**src/rtl/spi_master_128bit.sv**
```systemverilog
// rtl/spi_master_128bit.sv - SPI mode 0 master moving one 128-bit word per chip-select frame, MSB first
module spi_master_128bit #(
  parameter int CLK_DIV  = 4,
  parameter int CS_SETUP = 4,
  parameter int CS_HOLD  = 4,
  parameter int CS_IDLE  = 8
) (
  input  logic         clk,
  input  logic         rst_n,
  input  logic         start,
  input  logic [127:0] tx_data,
  output logic         busy,
  output logic         done,
  output logic [127:0] rx_data,
  output logic         spi_sclk,
  output logic         spi_mosi,
  input  logic         spi_miso,
  output logic         spi_cs_n
);

  if (CLK_DIV < 4 || CLK_DIV > 65535) begin : g_bad_clk_div
    $error("spi_master_128bit: CLK_DIV must be in 4..65535");
  end
  if (CS_SETUP < 1 || CS_SETUP > 65535) begin : g_bad_cs_setup
    $error("spi_master_128bit: CS_SETUP must be in 1..65535");
  end
  if (CS_HOLD < 1 || CS_HOLD > 65535) begin : g_bad_cs_hold
    $error("spi_master_128bit: CS_HOLD must be in 1..65535");
  end
  if (CS_IDLE < 1 || CS_IDLE > 65535) begin : g_bad_cs_idle
    $error("spi_master_128bit: CS_IDLE must be in 1..65535");
  end

  localparam logic [15:0] DIV_LAST   = 16'(CLK_DIV - 1);
  localparam logic [15:0] SETUP_LAST = 16'(CS_SETUP - 1);
  localparam logic [15:0] HOLD_LAST  = 16'(CS_HOLD - 1);
  localparam logic [15:0] IDLE_LAST  = 16'(CS_IDLE - 1);
  localparam logic [7:0]  LAST_BIT   = 8'd127;

  typedef enum logic [2:0] {
    IDLE  = 3'd0,
    SETUP = 3'd1,
    XFER  = 3'd2,
    HOLD  = 3'd3,
    GAP   = 3'd4
  } state_t;

  state_t       state;
  logic [15:0]  cnt;
  logic [7:0]   bit_cnt;
  logic [126:0] tx_sh;
  logic [127:0] rx_sh;
  logic [1:0]   miso_ff;

  // miso is asynchronous to clk; only miso_ff[1] is ever used
  always_ff @(posedge clk or negedge rst_n) begin
    if (!rst_n) begin
      miso_ff <= 2'b00;
    end else begin
      miso_ff <= {miso_ff[0], spi_miso};
    end
  end

  always_ff @(posedge clk or negedge rst_n) begin
    if (!rst_n) begin
      state    <= IDLE;
      cnt      <= 16'd0;
      bit_cnt  <= 8'd0;
      tx_sh    <= '0;
      rx_sh    <= '0;
      rx_data  <= '0;
      busy     <= 1'b0;
      done     <= 1'b0;
      spi_sclk <= 1'b0;
      spi_mosi <= 1'b0;
      spi_cs_n <= 1'b1;
    end else begin
      done <= 1'b0;
      case (state)
        IDLE: begin
          if (start) begin
            tx_sh    <= tx_data[126:0];
            rx_sh    <= '0;
            bit_cnt  <= 8'd0;
            cnt      <= 16'd0;
            busy     <= 1'b1;
            spi_cs_n <= 1'b0;
            spi_mosi <= tx_data[127];
            state    <= SETUP;
          end
        end
        SETUP: begin
          if (cnt == SETUP_LAST) begin
            cnt   <= 16'd0;
            state <= XFER;
          end else begin
            cnt <= cnt + 16'd1;
          end
        end
        XFER: begin
          if (cnt == DIV_LAST) begin
            cnt      <= 16'd0;
            spi_sclk <= ~spi_sclk;
            // falling edge: sample at the end of the high phase, then launch the next bit
            if (spi_sclk) begin
              rx_sh   <= {rx_sh[126:0], miso_ff[1]};
              bit_cnt <= bit_cnt + 8'd1;
              if (bit_cnt == LAST_BIT) begin
                state <= HOLD;
              end else begin
                tx_sh    <= {tx_sh[125:0], 1'b0};
                spi_mosi <= tx_sh[126];
              end
            end
          end else begin
            cnt <= cnt + 16'd1;
          end
        end
        HOLD: begin
          if (cnt == HOLD_LAST) begin
            cnt      <= 16'd0;
            spi_cs_n <= 1'b1;
            spi_mosi <= 1'b0;
            rx_data  <= rx_sh;
            done     <= 1'b1;
            state    <= GAP;
          end else begin
            cnt <= cnt + 16'd1;
          end
        end
        GAP: begin
          if (cnt == IDLE_LAST) begin
            cnt   <= 16'd0;
            busy  <= 1'b0;
            state <= IDLE;
          end else begin
            cnt <= cnt + 16'd1;
          end
        end
        default: begin
          state <= IDLE;
        end
      endcase
    end
  end

endmodule

```
**config.mk**
```make
export PLATFORM = ihp-sg13g2
export DESIGN_NAME = spi_master_128bit
export DESIGN_NICKNAME = d
export VERILOG_FILES = /design/src/rtl/spi_master_128bit.sv
export SDC_FILE = /design/constraint.sdc
export NUM_CORES = 1
export LEC_CHECK = 0
export BUFFER_PORTS_ARGS = -buffer_cell sg13g2_buf_2
export CORE_MARGIN = 20
export CORE_UTILIZATION = 57
export DETAILED_ROUTE_END_ITERATION = 16
export GPL_TIMING_DRIVEN = 0
export HOLD_SLACK_MARGIN = 0.03
export MAX_ROUTING_LAYER = Metal4
export PLACE_DENSITY_LB_ADDON = 0.2
export SYNTH_ARGS = -nofsm -noshare
export SYNTH_HDL_FRONTEND = slang
export SYNTH_SLANG_ARGS = --single-unit
```
**constraint.sdc**
```tcl
create_clock -name clk -period 1.5 [get_ports clk]
set_input_delay 0.075 -clock clk [delete_from_list [all_inputs] [get_ports clk]]
set_output_delay 0.075 -clock clk [all_outputs]
set_load 0.02 [all_outputs]
```
Word level (Yosys, flattened, before mapping). Index checks and enable logic that the tools add are counted.

Logic and storage cells: 85. Register bits: 417. Bits of input ports: 132.

Muxes and demuxes: 39. Add/sub/neg operators: 2. Bitwise operators: 1. Eq/ne operators: 15. Reduce and logical (&&, ||, !) cells: 16.

Operators by type and width (count): 127-bit two-way mux (4); 128-bit two-way mux (3); 128-bit case mux with 2 select lines (1); 127-bit case mux with 2 select lines (1); 16-bit two-way mux (3); 16-bit case mux with 3 select lines (1); 8-bit two-way mux (3); 3-bit two-way mux (7); 16-bit by 1-bit adder with 16-bit output (second input constant) (1); 16-bit by 2-bit == test with 1-bit output (second input constant) (1); 16-bit by 3-bit == test with 1-bit output (second input constant) (1); 2-bit != test (second input constant) (8); 8-bit case mux with 2 select lines (1); 3-bit case mux with 5 select lines (1); 1-bit two-way mux (11); 8-bit by 1-bit adder with 8-bit output (second input constant) (1); 8-bit by 7-bit == test with 1-bit output (second input constant) (1); 7-bit AND reduction (1); 3-bit by 2-bit == test with 1-bit output (second input constant) (2); 2-bit AND reduction (3); 3-bit AND reduction (2); 6-bit AND reduction (1); 2-bit nonzero test (3); 3-bit nonzero test (2); other kinds (9) (10).

Depth between registers and ports, before layout. Gate-level depths: netlist of the first run.

Depth in word-level cells: 5. Depth in mapped cells: 10. Gate-level depth less buffers: 6.

Least setup slack after synthesis of the first run. Ideal clock, no wire load.

Path kind: register -> register. From: register bit_cnt[0]. To: register tx_sh[116]. Buffers on the path: 5. Arrival: 1.113 ns. Stages on the path, launching flop included: 11. Slack: 0.261 ns. Cells stage by stage: dfrbpq_1 -> buf_8 -> and3_1 -> buf_4 -> and4_1 -> a22oi_1 -> o21ai_1 -> buf_8 -> buf_8 -> buf_8 -> a22oi_1.

Word-level cells in the longest chain between the ends: 3.

Ends and longest elaborated chain: from (decl) (RTL line 50) `logic [7:0] bit_cnt;`; from (signal assigned) (RTL line 107) `bit_cnt <= bit_cnt + 8'd1;`; 8-bit by 7-bit == test with 1-bit output (RTL line 108) `if (bit_cnt == LAST_BIT) begin`; 2-bit != test (no source line); 5-bit AND reduction (no source line); to (signal assigned) (RTL line 82) `tx_sh <= tx_data[126:0];`; to (signal assigned) (RTL line 111) `tx_sh <= {tx_sh[125:0], 1'b0};`; to (decl) (RTL line 51) `logic [126:0] tx_sh;`.

No other way between the ends. A chain may end at the register's enable or synchronous reset.

Final worst setup path of the first run.
From: register cnt[10]. To: register rx_data[3].

Word-level cells in the longest chain between the ends: 2.

Ends and longest elaborated chain: from (decl) (RTL line 49) `logic [15:0] cnt;`; from (signal assigned) (RTL line 97) `cnt <= cnt + 16'd1;`; from (signal assigned) (RTL line 116) `cnt <= cnt + 16'd1;`; from (signal assigned) (RTL line 128) `cnt <= cnt + 16'd1;`; 16-bit by 2-bit == test with 1-bit output (RTL line 120) `if (cnt == HOLD_LAST) begin`; 2-bit AND reduction (no source line); to (signal assigned) (RTL line 124) `rx_data <= rx_sh;`; to (decl) (RTL line 14) `output logic [127:0] rx_data,`.

No other way between the ends.

==> flow_results.org, run 1 <==
** Status
- Status :: complete, but fails checks
- The checks that failed: negative setup slack.

** Global route
- Global route overflow :: 0
- Antenna violations before repair :: 0
- Via count of the first global-routing pass :: 17.31k
- The first global-routing pass estimated 121,600 um of wire.
- Global routing used 17.34% of the available tracks.
- Entering global routing, the biggest net connects 9 pins.

** Synth
- Cell Area, Synth :: 34,070 um2
- In this run the biggest area consumer among cell types represents 59.96% of the synthesized area.
- Largest area contributor in the netlist :: sg13g2_dfrbpq_1
- Number of distinct standard cells referenced by the synthesized netlist :: 33
- Post-Syn Area per Cell :: 17.79 um2
- By area the synthesized netlist is led by sg13g2_dfrbpq_1 60%, sg13g2_o21ai_1 11%, sg13g2_nand3_1 7.0%.
- Synthesis produced a netlist with a net count of 2,047.
- Register area share after synthesis :: 59.96%
- Count of synthesis-stage warnings from yosys :: 1
- After synthesis the netlist holds a flip-flop and latch count of 417.
- Number of instances in the synthesized netlist :: 1,915

** Clock network
- Clock-pin slew was measured on the worst setup and hold paths at 30 ps.
- In this run the clock root is driven by a sg13g2_buf_8.
- CTS tree :: built
- Clk Latency, worst-skew pair :: 340 ps
- Buffer depth of the longest clock path :: 3
- Clock H-tree levels :: 3
- Sinks on Clock Net :: 417
- Clock tree synthesis inserted a total of 62 buffers.

** Setup path
- STA classifies the critical path startpoint as a flop.
- Category of cells accounting for the largest share of critical-path delay :: buffers and inverters
- Critical Path End Type :: flop
- For this design, the slowest cell found on the critical path is sg13g2_dfrbpq_2.
- Critical path's largest stage delay :: 200 ps
- Most repeated library cell on the critical path :: sg13g2_buf_16
- Crit path buffers/inverters :: 7
- Of all nets on the critical path, the largest fanout is 8.
- Critical Path AT :: 1770 ps
- Traced cell by cell, the critical path runs through nor4_2 -> and4_1 -> buf_8 -> nand4_1 -> buf_8 -> buf_16 -> buf_16 -> buf_16 -> buf_16 -> buf_16 -> o21ai_1.
- For the worst setup path, the data required time is 1700 ps.
- CP Class :: flop to flop

** STA
- Number of setup violations in the final report :: 116
- The number of pins with negative max-slew slack in the final report is 0.
- F_max :: 634.4 MHz
- Slew Limit Headroom :: 89.19%
- Across all hold checks on the routed design, the worst slack comes to 97.91 ps.
- Max-fanout violation count :: 0
- Tcrit/Tclk final :: 105.1%
- Worst Setup Slack, final :: -76.20 ps
- Setup repair after global routing could not meet its margin everywhere.
- The routed design could run at a clock period as short as 1576 ps.
- For the final routed database, the setup TNS stands at -3656 ps.
- The count of final hold-check violations is 0.
- Fin Clk Skew :: 10.50 ps
- At the pin with the least slew margin, the transition time is 271.1 ps.

** Placement
- Global placer's final weighted congestion :: 0.6757
- After legalization and detailed placement, the total HPWL measured 55,740 um.
- Port Buf Inserts :: 263

** Finish
- The post-route netlist has 25.08% of its cells at a drive strength greater than 1.
- Post-route core utilization :: 81.99%
- Filler cells :: 1,863
- The repair_antennas step left the layout with diodes totalling 0.
- From synthesis to final layout, the design area changed by 40.00%.
- Net count reported at finish :: 2,784

** Floorplan
- Row generation in the floorplan step produced 63 rows.
- The die is 284.5 um tall.
- Count of inserted tapcells :: 0
- I/O pins :: 265
- Die area :: 80,930 um2
- The initial utilization of the core area, before any placement, comes to 58.56%.
- Area of the core region :: 58,180 um2
- Die Width :: 284.5 um

** Routing
- Number of DRC violations after detailed-routing iteration 0 :: 1,409
- The detailed router placed 17.79k vias in this run.
- Post-detailed-route wirelength per cell :: 33.31 um
- Iteration count of the initial detailed-routing pass :: 5
- Wire length reported by the detailed router :: 88,450 um
- Vias per Instance :: 6.702
- # DRC :: 0
- Number of nets with antenna violations after routing :: 0

** Power and ir drop
- Power density over the cells :: 869.0 nW/um2
- Max rail drop VDD :: 17.40 mV
- Leakage power summed over all cells :: 1192 nW

** Hold path
- HP Class :: input port to flop

** Job
- Across the run, the number of max-cap violations was 0.
-- path summary, 6_finish.rpt --
kind / end / start / slack [ps] / cells past startpoint
max: rx_data[3] / cnt[10] / -80 / 11
min: state[0] / start / 100 / 3
max in group asynchronous: rx_sh[12] / rst_n / 340 / 7
max reg2reg: rx_data[3] / cnt[10] / -80 / 11
min in group asynchronous: rx_sh[29] / rst_n / 330 / 3
min reg2reg: miso_ff[1] / miso_ff[0] / 220 / 0
-- stage by stage --
step / power, mW / instances / cell area [um2] / setup WS [ps]
final: 41.46 / 2655 / 47700 / -76.20
after global routing: 42.85 / 2655 / 47700 / -227.6
after CTS: 39.23 / 2607 / 43980 / -130.4
after detailed placement: 29.44 / 2399 / 38060 / -927.6
after global placement: 28.94 / 2178 / 36460 / -3801
after floorplan: 26.48 / 1915 / 34070 / 261.0
-- cells by family (layout without fill, tap and decap cells) --
logic type	Yosys count	in the layout	synth area share, %
mux	3	3	0.1598
flops	417	417	59.96
buf+inv	433	1173	11.21
simple gates	487	487	12.47
xor+xnor	9	9	0.3835
compound gates	566	566	15.81
-- sequential cells by signal (all words and copies together) (netlist names) --
| signal | count |
|---|---|
| bit_cnt | 8 |
| busy | 1 |
| cnt | 16 |
| done | 1 |
| miso_ff | 2 |
| rx_data | 128 |
| rx_sh | 128 |
| spi_cs_n | 1 |
| spi_mosi | 1 |
| spi_sclk | 1 |
| state | 3 |
| tx_sh | 127 |
-- where the power goes --
part / total (mW) / internal (mW) / switching, mW
Clock: 9.18 / 5.92 / 3.26
Sequential: 21.5 / 20.4 / 1.11
Combinational: 10.8 / 5.06 / 5.75
Total: 41.5 / 31.3 / 10.1
-- per-layer routing --
metal	vias up	GRT usage, %	wire [um]
Metal1	8340	-	-
Metal2	8570	32.48	46980
Metal3	883	18.37	35230
Metal4	0	0.8860	6239
Metal5	-	-	0
-- synthesized netlist by cell type (all sizes together) --
cell type  count
a21oi         26
and3           6
a21o           2
nand2        144
dfrbpq       417
nand3b         3
nand3        262
or4            1
a22oi        129
or2            1
mux2           3
nor4           6
xor2           5
nand2b         6
nor3          11
xnor2          4
inv          266
and2           7
nor2b          3
nand4          7
and4           4
buf          167
nor2          26
o21ai        406
a221oi         3
-- what timing repair did --
action / in CTS / in global routing
setup buffers: 13 / 52
hold endpoints to repair: 129 / 0
endpoints found under the setup margin: 392 / 386
pin swaps: 15 / 125
hold buffers: 129 / 0
resized for setup: 189 / 325
-- placed cells by master (no fill, tap or decap), types with 4 or more instances in the layout --
cell,count
sg13g2_a21oi_1,26
sg13g2_a22oi_1,129
sg13g2_and2_1,7
sg13g2_and3_1,6
sg13g2_and4_1,4
sg13g2_buf_1,165
sg13g2_buf_16,153
sg13g2_buf_2,337
sg13g2_buf_4,38
sg13g2_buf_8,84
sg13g2_dfrbpq_1,410
sg13g2_dfrbpq_2,7
sg13g2_dlygate4sd3_1,129
sg13g2_inv_1,266
sg13g2_nand2_1,106
sg13g2_nand2_2,38
sg13g2_nand2b_1,5
sg13g2_nand3_1,262
sg13g2_nand4_1,7
sg13g2_nor2_1,26
sg13g2_nor3_1,8
sg13g2_o21ai_1,406
sg13g2_xnor2_1,4
sg13g2_xor2_1,5
-- tightest hold or removal path, stage by stage --
cell,delay (ps)
sg13g2_buf_1,140
sg13g2_o21ai_1,140
sg13g2_nor3_1,40
-- final cells by class --
class / count / area (um2) / share of cell area [%]
inverter: 266 / 1450 / 3.039
sequential: 417 / 20440 / 42.85
multi-input combinational: 1065 / 9972 / 20.90
clock inverter: 1 / 5.443 / 0.01141
timing repair buffer: 678 / 9615 / 20.16
clock buffer: 66 / 2798 / 5.865
buffer: 162 / 3422 / 7.174
(Power assumes the default switching activity.)
==> run 2, diff against run 1 <==
RECOVER_POWER = 25   (was not set)
==> run 2 against run 1 <==
Effect of this change: the flow still finishes with violations (negative setup slack); clock-buffer cell count unchanged; via count is 0.17% lower; clock power hardly changed; critical path depth shrank 1; routed wire length about the same; non-clock buffer count unchanged; cell area decreased by 0.26%; critical path type unchanged; highest routed layer unchanged.
==> flow_results.org, run 2 (synthesis results as in run 1) <==
** Status
- Status :: complete, but fails checks
- Violated checks :: negative setup slack

** Clock network
- CTS Buf Count :: 62 (unchanged)
- Sinks on Clock Net :: 417 (unchanged)
- The largest buffer count on any clock path was 3 (unchanged).
- The depth of the CTS H-tree is 3 (unchanged).
- CTS tree :: built
- Clock input transition at the sequential cells of the worst setup and hold paths :: 30 ps (about the same)
- Buffer type at the clock tree root :: sg13g2_buf_8
- Clk Latency, worst-skew pair :: 340 ps (about the same)

** Setup path
- Worst r2r path cells :: 10 (-1)
- Most repeated library cell on the critical path :: sg13g2_buf_8
- The maximum net fanout on the critical path is 8 (unchanged).
- The worst setup path is launched from a flop.
- The longest individual stage delay on the worst path came to 200 ps (about the same).
- Critical Path AT :: 1790 ps (+20 ps)
- The worst setup path is captured at a flop.
- Slowest CP cell :: sg13g2_dfrbpq_2
- The worst setup path is of the flop to flop kind.
- The required time of the critical path came to 1700 ps (about the same).
- End point of the critical path :: rx_data[97]
- Traced cell by cell, the critical path runs through nor4_2 -> and4_1 -> buf_8 -> nand4_1 -> buf_8 -> buf_16 -> buf_16 -> buf_8 -> buf_4 -> o21ai_1.
- Worst reg2reg endpoint :: rx_data[97]
- The critical path starts at cnt[10].
- The slack of the worst reg-to-reg path is -90 ps (-20 ps).
- Worst reg2reg path startpoint :: cnt[10]

** Routing
- The average via count per standard cell is 6.690 (-0.17%).
- Post-detailed-route wirelength per cell :: 33.30 um (about the same)
- The length of the first detailed-routing pass in iterations came to 5 (unchanged).
- The initial DRC count was 1,456 (+3.3%).
- # DRC :: 0 (unchanged)
- Number of nets with antenna violations after routing :: 0 (unchanged)
- The final routed wirelength across all metal layers came to 88,410 um (about the same).
- The via count of the routed design is 17.76k (-0.17%).

** Placement
- The post-DP HPWL came to 55,740 um (unchanged).
- The last weighted congestion value of the routability-driven placer is 0.6757 (unchanged).
- The count of buffers inserted at the top-level ports is 263 (unchanged).

** Floorplan
- I/O pins :: 265 (unchanged)
- The vertical die dimension was 284.5 um (unchanged).
- Area of the core region :: 58,180 um2 (unchanged)
- Count of inserted tapcells :: 0 (unchanged)
- The die width was 284.5 um (unchanged).
- The starting density of the core is 58.56% (unchanged).
- The area of the die was 80,930 um2 (unchanged).
- Number of rows created at floorplan :: 63 (unchanged)

** STA
- Setup repair after global routing missed its margin :: true
- The final setup TNS is -5026 ps (-1370 ps).
- Slew Limit Headroom :: 89.39% (+0.20 points)
- The pin slew with the least headroom to its limit was 266.1 ps (-4.975 ps).
- Number of setup violations in the final report :: 146 (+26%)
- Max-fanout violation count :: 0 (unchanged)
- The final worst slack is -91.63 ps (-15.43 ps).
- The final critical-path required period is 1592 ps (+15.43 ps).
- The maximum operating frequency was 628.3 MHz (-0.97%).
- The post-route clock skew was 11.18 ps (+0.6854 ps).
- Final Hold Violating Endpoints :: 0 (unchanged)
- The fraction of the cycle the final worst path needs is 106.1% (+1.0 points).
- Slew Limit Fails :: 0 (unchanged)

** Finish
- The area taken by flip-flops and latches is 20,440 um2 (unchanged).
- Post-route core utilization :: 81.78% (-0.21 points)
- Relative to the synthesized area, the layout overhead comes to 39.64%.
- The number of diodes is 0 (unchanged).
- Net count reported at finish :: 2,784 (unchanged)
- Share of layout cells above drive strength 1 :: 22.52% (-2.6 points)
- Filler cells :: 1,903 (+2.1%)
- Leaving out fill and tap cells, the most frequent cell in the layout is sg13g2_dfrbpq_1.
- Biggest registers after layout :: rx_data (128), rx_sh (128), tx_sh (127)
- Highest-count cells in the layout ignoring fill and taps :: 410 x sg13g2_dfrbpq_1, 406 x sg13g2_o21ai_1, 269 x sg13g2_buf_2
- Area taken by multi-input logic gates :: 9972 um2 (unchanged)

** Power and ir drop
- The static power due to leakage is 1190 nW (-0.19%).
- The areal power density over the cells is 869.6 nW/um2 (about the same).
- Max rail drop VDD :: 14.62 mV (-16%)

** Global route
- The global-route wire length before repair came to 121,600 um (unchanged).
- Global route overflow :: 0 (unchanged)
- The number of antenna violations at the first check in global routing is 0 (unchanged).
- Via count of the first global-routing pass :: 17.31k (unchanged)
- The global-route total usage across every layer came to 17.34% (unchanged).
- The pin count of the biggest net entering global routing is 9 (unchanged).

** Hold path
- HP Class :: input port to flop
- Worst hold path startpoint :: start

** Job
- The count of maximum capacitance violations came to 0 (unchanged).
## run 2: worst min-delay path by stage
stage | end | slack [ps] | cells after the start
after floorplan | miso_ff[0] | 110 | 0
after global placement | miso_ff[0] | 170 | 1
after detailed placement | miso_ff[0] | 170 | 1
after CTS | state[0] | 40 | 3
after global routing | state[0] | 90 | 3
final | state[0] | 90 | 3
## run 2: worst max-delay path, delay by kind of cell, from the launching register on
kind            cells  cell delay (ps)
buf+inv             6              600
simple gates        3              510
flops               1              200
compound gates      1              120
## run 2: what timing repair did
item / CTS / global route
setup buffers: 13 / 52
pin swaps: 15 / 125
gates resized for setup: 189 / 325
setup endpoints to repair: 392 / 386
endpoints found under the hold margin: 129 / 0
hold buffers: 129 / 0
## run 2: area by class of cell
type,count,share of cell area (%)
clock inverters,1,0.01144
inverters,266,3.047
flip-flops and latches,417,42.96
clock buffers,66,5.880
plain buffers,162,7.192
multi-input cells,1065,20.96
repair buffers,678,19.95
## run 2: per-layer routing
layer   GRT usage [%]  vias to the layer above  wire length, um
Metal5              -                        -                0
Metal1              -                     8344                -
Metal3          18.37                      864            35230
Metal2          32.48                     8554            47160
Metal4         0.8860                        0             6008
## run 2: per-stage QoR
step	power (mW)	worst slack, ps	hold WS, ps	instance area (um2)	std cells
2_1_floorplan	26.48	261.0	107.2	34070	1915
3_3_place_gp	28.94	-3801	167.9	36460	2178
3_5_place_dp	29.44	-927.6	168.7	38060	2399
4_1_cts	39.23	-130.4	44.72	43980	2607
5_1_grt	42.77	-227.6	85.13	47580	2655
6_report	41.38	-91.63	91.98	47580	2655
## run 2: report_power, final
part	internal [mW]	switching (mW)
clock	5.92	3.26
sequential	20.4	1.11
combinational	4.99	5.75
total	31.3	10.1
==> run 3, diff against run 2 <==
CTS_BUF_LIST = sg13g2_buf_8 sg13g2_buf_16   (was not set)
MAX_ROUTING_LAYER = not set   (was Metal4)
clock period = 1.8 ns   (was 1.5 ns; I/O delays follow)
==> run 3 against run 2 <==
Effect of this change: the run now ends clean; cell area is 9.1% lower; clock skew is 3.3 ps lower; sequential cell count stayed put; critical endpoint is now tx_sh[106]; highest routed layer is now Metal5; non-clock buffer count is 51 lower; worst hold slack better by 25 ps; maximum frequency is 5.8% lower; power is 21% lower; routed wire length is 11% lower.
==> flow_results.org, run 3 (synthesis results as in run 1) <==
** Routing
- The number of nets still failing antenna checks after routing came to 0 (unchanged).
- Vias per Instance :: 6.433 (-3.8%)
- The initial DRC count was 1,198 (-18%).
- The wire length the detailed router placed on Metal2 was 41,450 um (-12%).
- The total DRC errors in the routed layout is 0 (unchanged).
- Post-detailed-route wirelength per cell :: 30.10 um (-9.6%)
- The final routed wirelength across all metal layers was 78,380 um (-11%).
- Iteration count of the initial detailed-routing pass :: 4 (-1)
- The via count of the routed design is 16.75k (-5.7%).
- The routed length on Metal3 is 32,840 um (-6.8%).
- Detailed-routed wire length on Metal4 :: 4025 um (-33%)

** Clock network
- Buffer type at the clock tree root :: sg13g2_buf_8
- Buffer depth of the longest clock path :: 3 (unchanged)
- Clk Latency, worst-skew pair :: 330 ps (about the same)
- Clock H-tree levels :: 3 (unchanged)
- CTS Buf Count :: 62 (unchanged)
- Sinks on Clock Net :: 417 (unchanged)
- Clock input transition at the sequential cells of the worst setup and hold paths :: 30 ps (about the same)
- TritonCTS built the clock tree.

** STA
- F_max :: 591.9 MHz (-5.8%)
- Number of setup violations in the final report :: 0 (-100%)
- Minimum clock period :: 1690 ps (+97.94 ps)
- Measured slew at the worst slew-check pin :: 252.2 ps (-13.90 ps)
- The number of pins with negative max-slew slack in the final report came to 0 (unchanged).
- The number of max-fanout violations in the final report was 0 (unchanged).
- Tcrit/Tclk final :: 93.87% (-12 points)
- The post-route clock skew was 7.858 ps (-3.327 ps).
- The count of final hold-check violations was 0 (unchanged).
- The final worst slack was 110.4 ps (+202.1 ps).
- Slew Limit Headroom :: 89.94% (+0.55 points)

** Finish
- The share of the core filled with cells came to 74.34% (-7.4 points).
- The number of diodes is 0 (unchanged).
- Biggest registers after layout :: rx_data (128), rx_sh (128), tx_sh (127)
- The area taken by flip-flops and latches is 20,430 um2 (about the same).
- The fraction of final layout cells sized beyond drive strength 1 was 15.09% (-7.4 points).
- Synth-to-layout area growth :: 26.94%
- The number of cells in the finished layout apart from fillers was 2,604 (-1.9%).
- Filler cells :: 2,429 (+28%)
- Net count reported at finish :: 2,733 (-1.8%)
- Leaving out fill and tap cells, the most frequent cell in the layout is sg13g2_dfrbpq_1.
- The library cells used most frequently in the layout, excluding fill and tap cells, are 416 x sg13g2_dfrbpq_1, 406 x sg13g2_o21ai_1, 344 x sg13g2_buf_1.
- The multi-input gate area in the final layout is 9834 um2 (-1.4%).

** Placement
- Global placer's final weighted congestion :: 0.5433 (-20%)
- Placed wire-length estimate :: 55,740 um (unchanged)
- Worst slack at placement :: -627.6 ps (+300.0 ps)
- Port Buf Inserts :: 263 (unchanged)
- Post-placement cell count :: 2,399 (unchanged)

** Floorplan
- The starting density of the core was 58.56% (unchanged).
- The tapcell count was 0 (unchanged).
- Overall die height :: 284.5 um (unchanged)
- I/O pins :: 265 (unchanged)
- The area of the die came to 80,930 um2 (unchanged).
- The core outline area was 58,180 um2 (unchanged).
- Number of rows created at floorplan :: 63 (unchanged)
- The die width was 284.5 um (unchanged).

** Global route
- Global route overflow :: 0 (unchanged)
- Via count of the first global-routing pass :: 17.11k (-1.1%)
- Wire length of the first global-routing pass :: 119,900 um (-1.4%)
- The global-route total usage across every layer was 12.38% (-5.0 points).
- Maximum number of pins on one net before global-route repair :: 9 (unchanged)
- Antenna violations before repair :: 0 (unchanged)

** Setup path
- STA classifies the critical path startpoint as a flop.
- Worst path required time :: 1990 ps (+290 ps)
- The cell that appears most often on the critical path is sg13g2_buf_8.
- The maximum net fanout on the critical path is 8 (unchanged).
- Broken down by cell family, the worst path's largest delay share belongs to buffers and inverters.
- The slowest stage of the critical path is the sg13g2_dfrbpq_1 cell.
- Critical Path End Type :: flop
- Cell-by-cell listing of the critical path :: buf_4 -> nor4_2 -> buf_1 -> nand4_1 -> a22oi_1 -> o21ai_1 -> buf_8 -> buf_8 -> buf_8 -> buf_8 -> buf_8 -> buf_4 -> a22oi_1
- The longest individual stage delay on the worst path is 170 ps (-30 ps).
- CP Class :: flop to flop
- Critical Path AT :: 1880 ps (+90 ps)
- Crit path buffers/inverters :: 8 (+2)

** Hold path
- The path class of the tightest hold or removal check is input port to flop.

** Status
- Status :: finished, final reports clean

** Power and ir drop
- Max rail drop VDD :: 13.92 mV (-4.8%)
- Power density over the cells :: 752.2 nW/um2 (-14%)
- Power, Total :: 32.53 mW (-21%)
- The static power due to leakage came to 1297 nW (+9.0%).

** Job
- The count of maximum capacitance violations came to 0 (unchanged).
==> run 3: cell count changes in the layout (fill, tap and decap cells not counted), moves of 6 or more <==
cell,previous run,this run
sg13g2_buf_4,38,63
sg13g2_nand2_1,106,142
sg13g2_dfrbpq_1,410,416
sg13g2_buf_2,269,197
sg13g2_buf_1,233,344
sg13g2_dfrbpq_2,7,1
sg13g2_buf_16,153,62
sg13g2_buf_8,84,60
sg13g2_nand2_2,38,2
==> run 3: path summary, 6_finish.rpt <==
path	slack (ps)	to	from	depth (start not counted)
max reg2reg	110	tx_sh[106]	cnt[7]	13
min reg2reg	220	miso_ff[1]	miso_ff[0]	0
max	110	tx_sh[106]	cnt[7]	13
min in group asynchronous	360	rx_sh[29]	rst_n	3
min	120	state[0]	start	3
max in group asynchronous	620	rx_sh[12]	rst_n	7
==> run 3: what timing repair did <==
action	CTS	global route
gates resized for setup	58	52
hold endpoints to repair	128	1
setup buffers	6	4
setup endpoints to repair	354	317
pin swaps	3	14
hold buffers	128	1
==> run 3: layout make-up <==
class | count | share of cell area [%]
timing repair buffer | 623 | 14.75
clock inverter | 1 | 0.01258
inverter | 266 | 3.352
buffer | 166 | 5.445
sequential | 417 | 47.24
clock buffer | 66 | 6.469
multi-input combinational | 1065 | 22.74
==> run 3: stage by stage <==
stage	hold slack, ps	TNS [ps]	instance area, um2
after floorplan	122.2	0	34070
after global placement	182.9	-1400620	36460
after detailed placement	183.7	-129180	38060
after CTS	33.11	0	43180
after global routing	96.24	-7.301	43250
final	117.4	0	43250
==> run 3: worst register-to-register path, stage by stage (launching register included) <==
cell and delay [ps]:
sg13g2_dfrbpq_1 170, sg13g2_buf_4 90, sg13g2_nor4_2 160, sg13g2_buf_1 100
sg13g2_nand4_1 140, sg13g2_a22oi_1 130, sg13g2_o21ai_1 110, sg13g2_buf_8 110
sg13g2_buf_8 90, sg13g2_buf_8 80, sg13g2_buf_8 90, sg13g2_buf_8 80
sg13g2_buf_4 90, sg13g2_a22oi_1 120
==> run 3: routing by layer <==
layer / global-route usage, % / up-vias / share of wire, %
Metal1: - / 8229 / -
Metal2: 31.96 / 7975 / 53
Metal3: 18.26 / 543 / 42
Metal4: 0.8540 / 5 / 5.1
Metal5: 0 / - / 0.080
==> run 3: report_power, final <==
| part | internal, mW | switching (mW) | total, mW |
|---|---|---|---|
| logic | 2.87 | 4.26 | 7.14 |
| clock network | 4.93 | 2.67 | 7.61 |
| registers | 17.0 | 0.833 | 17.8 |
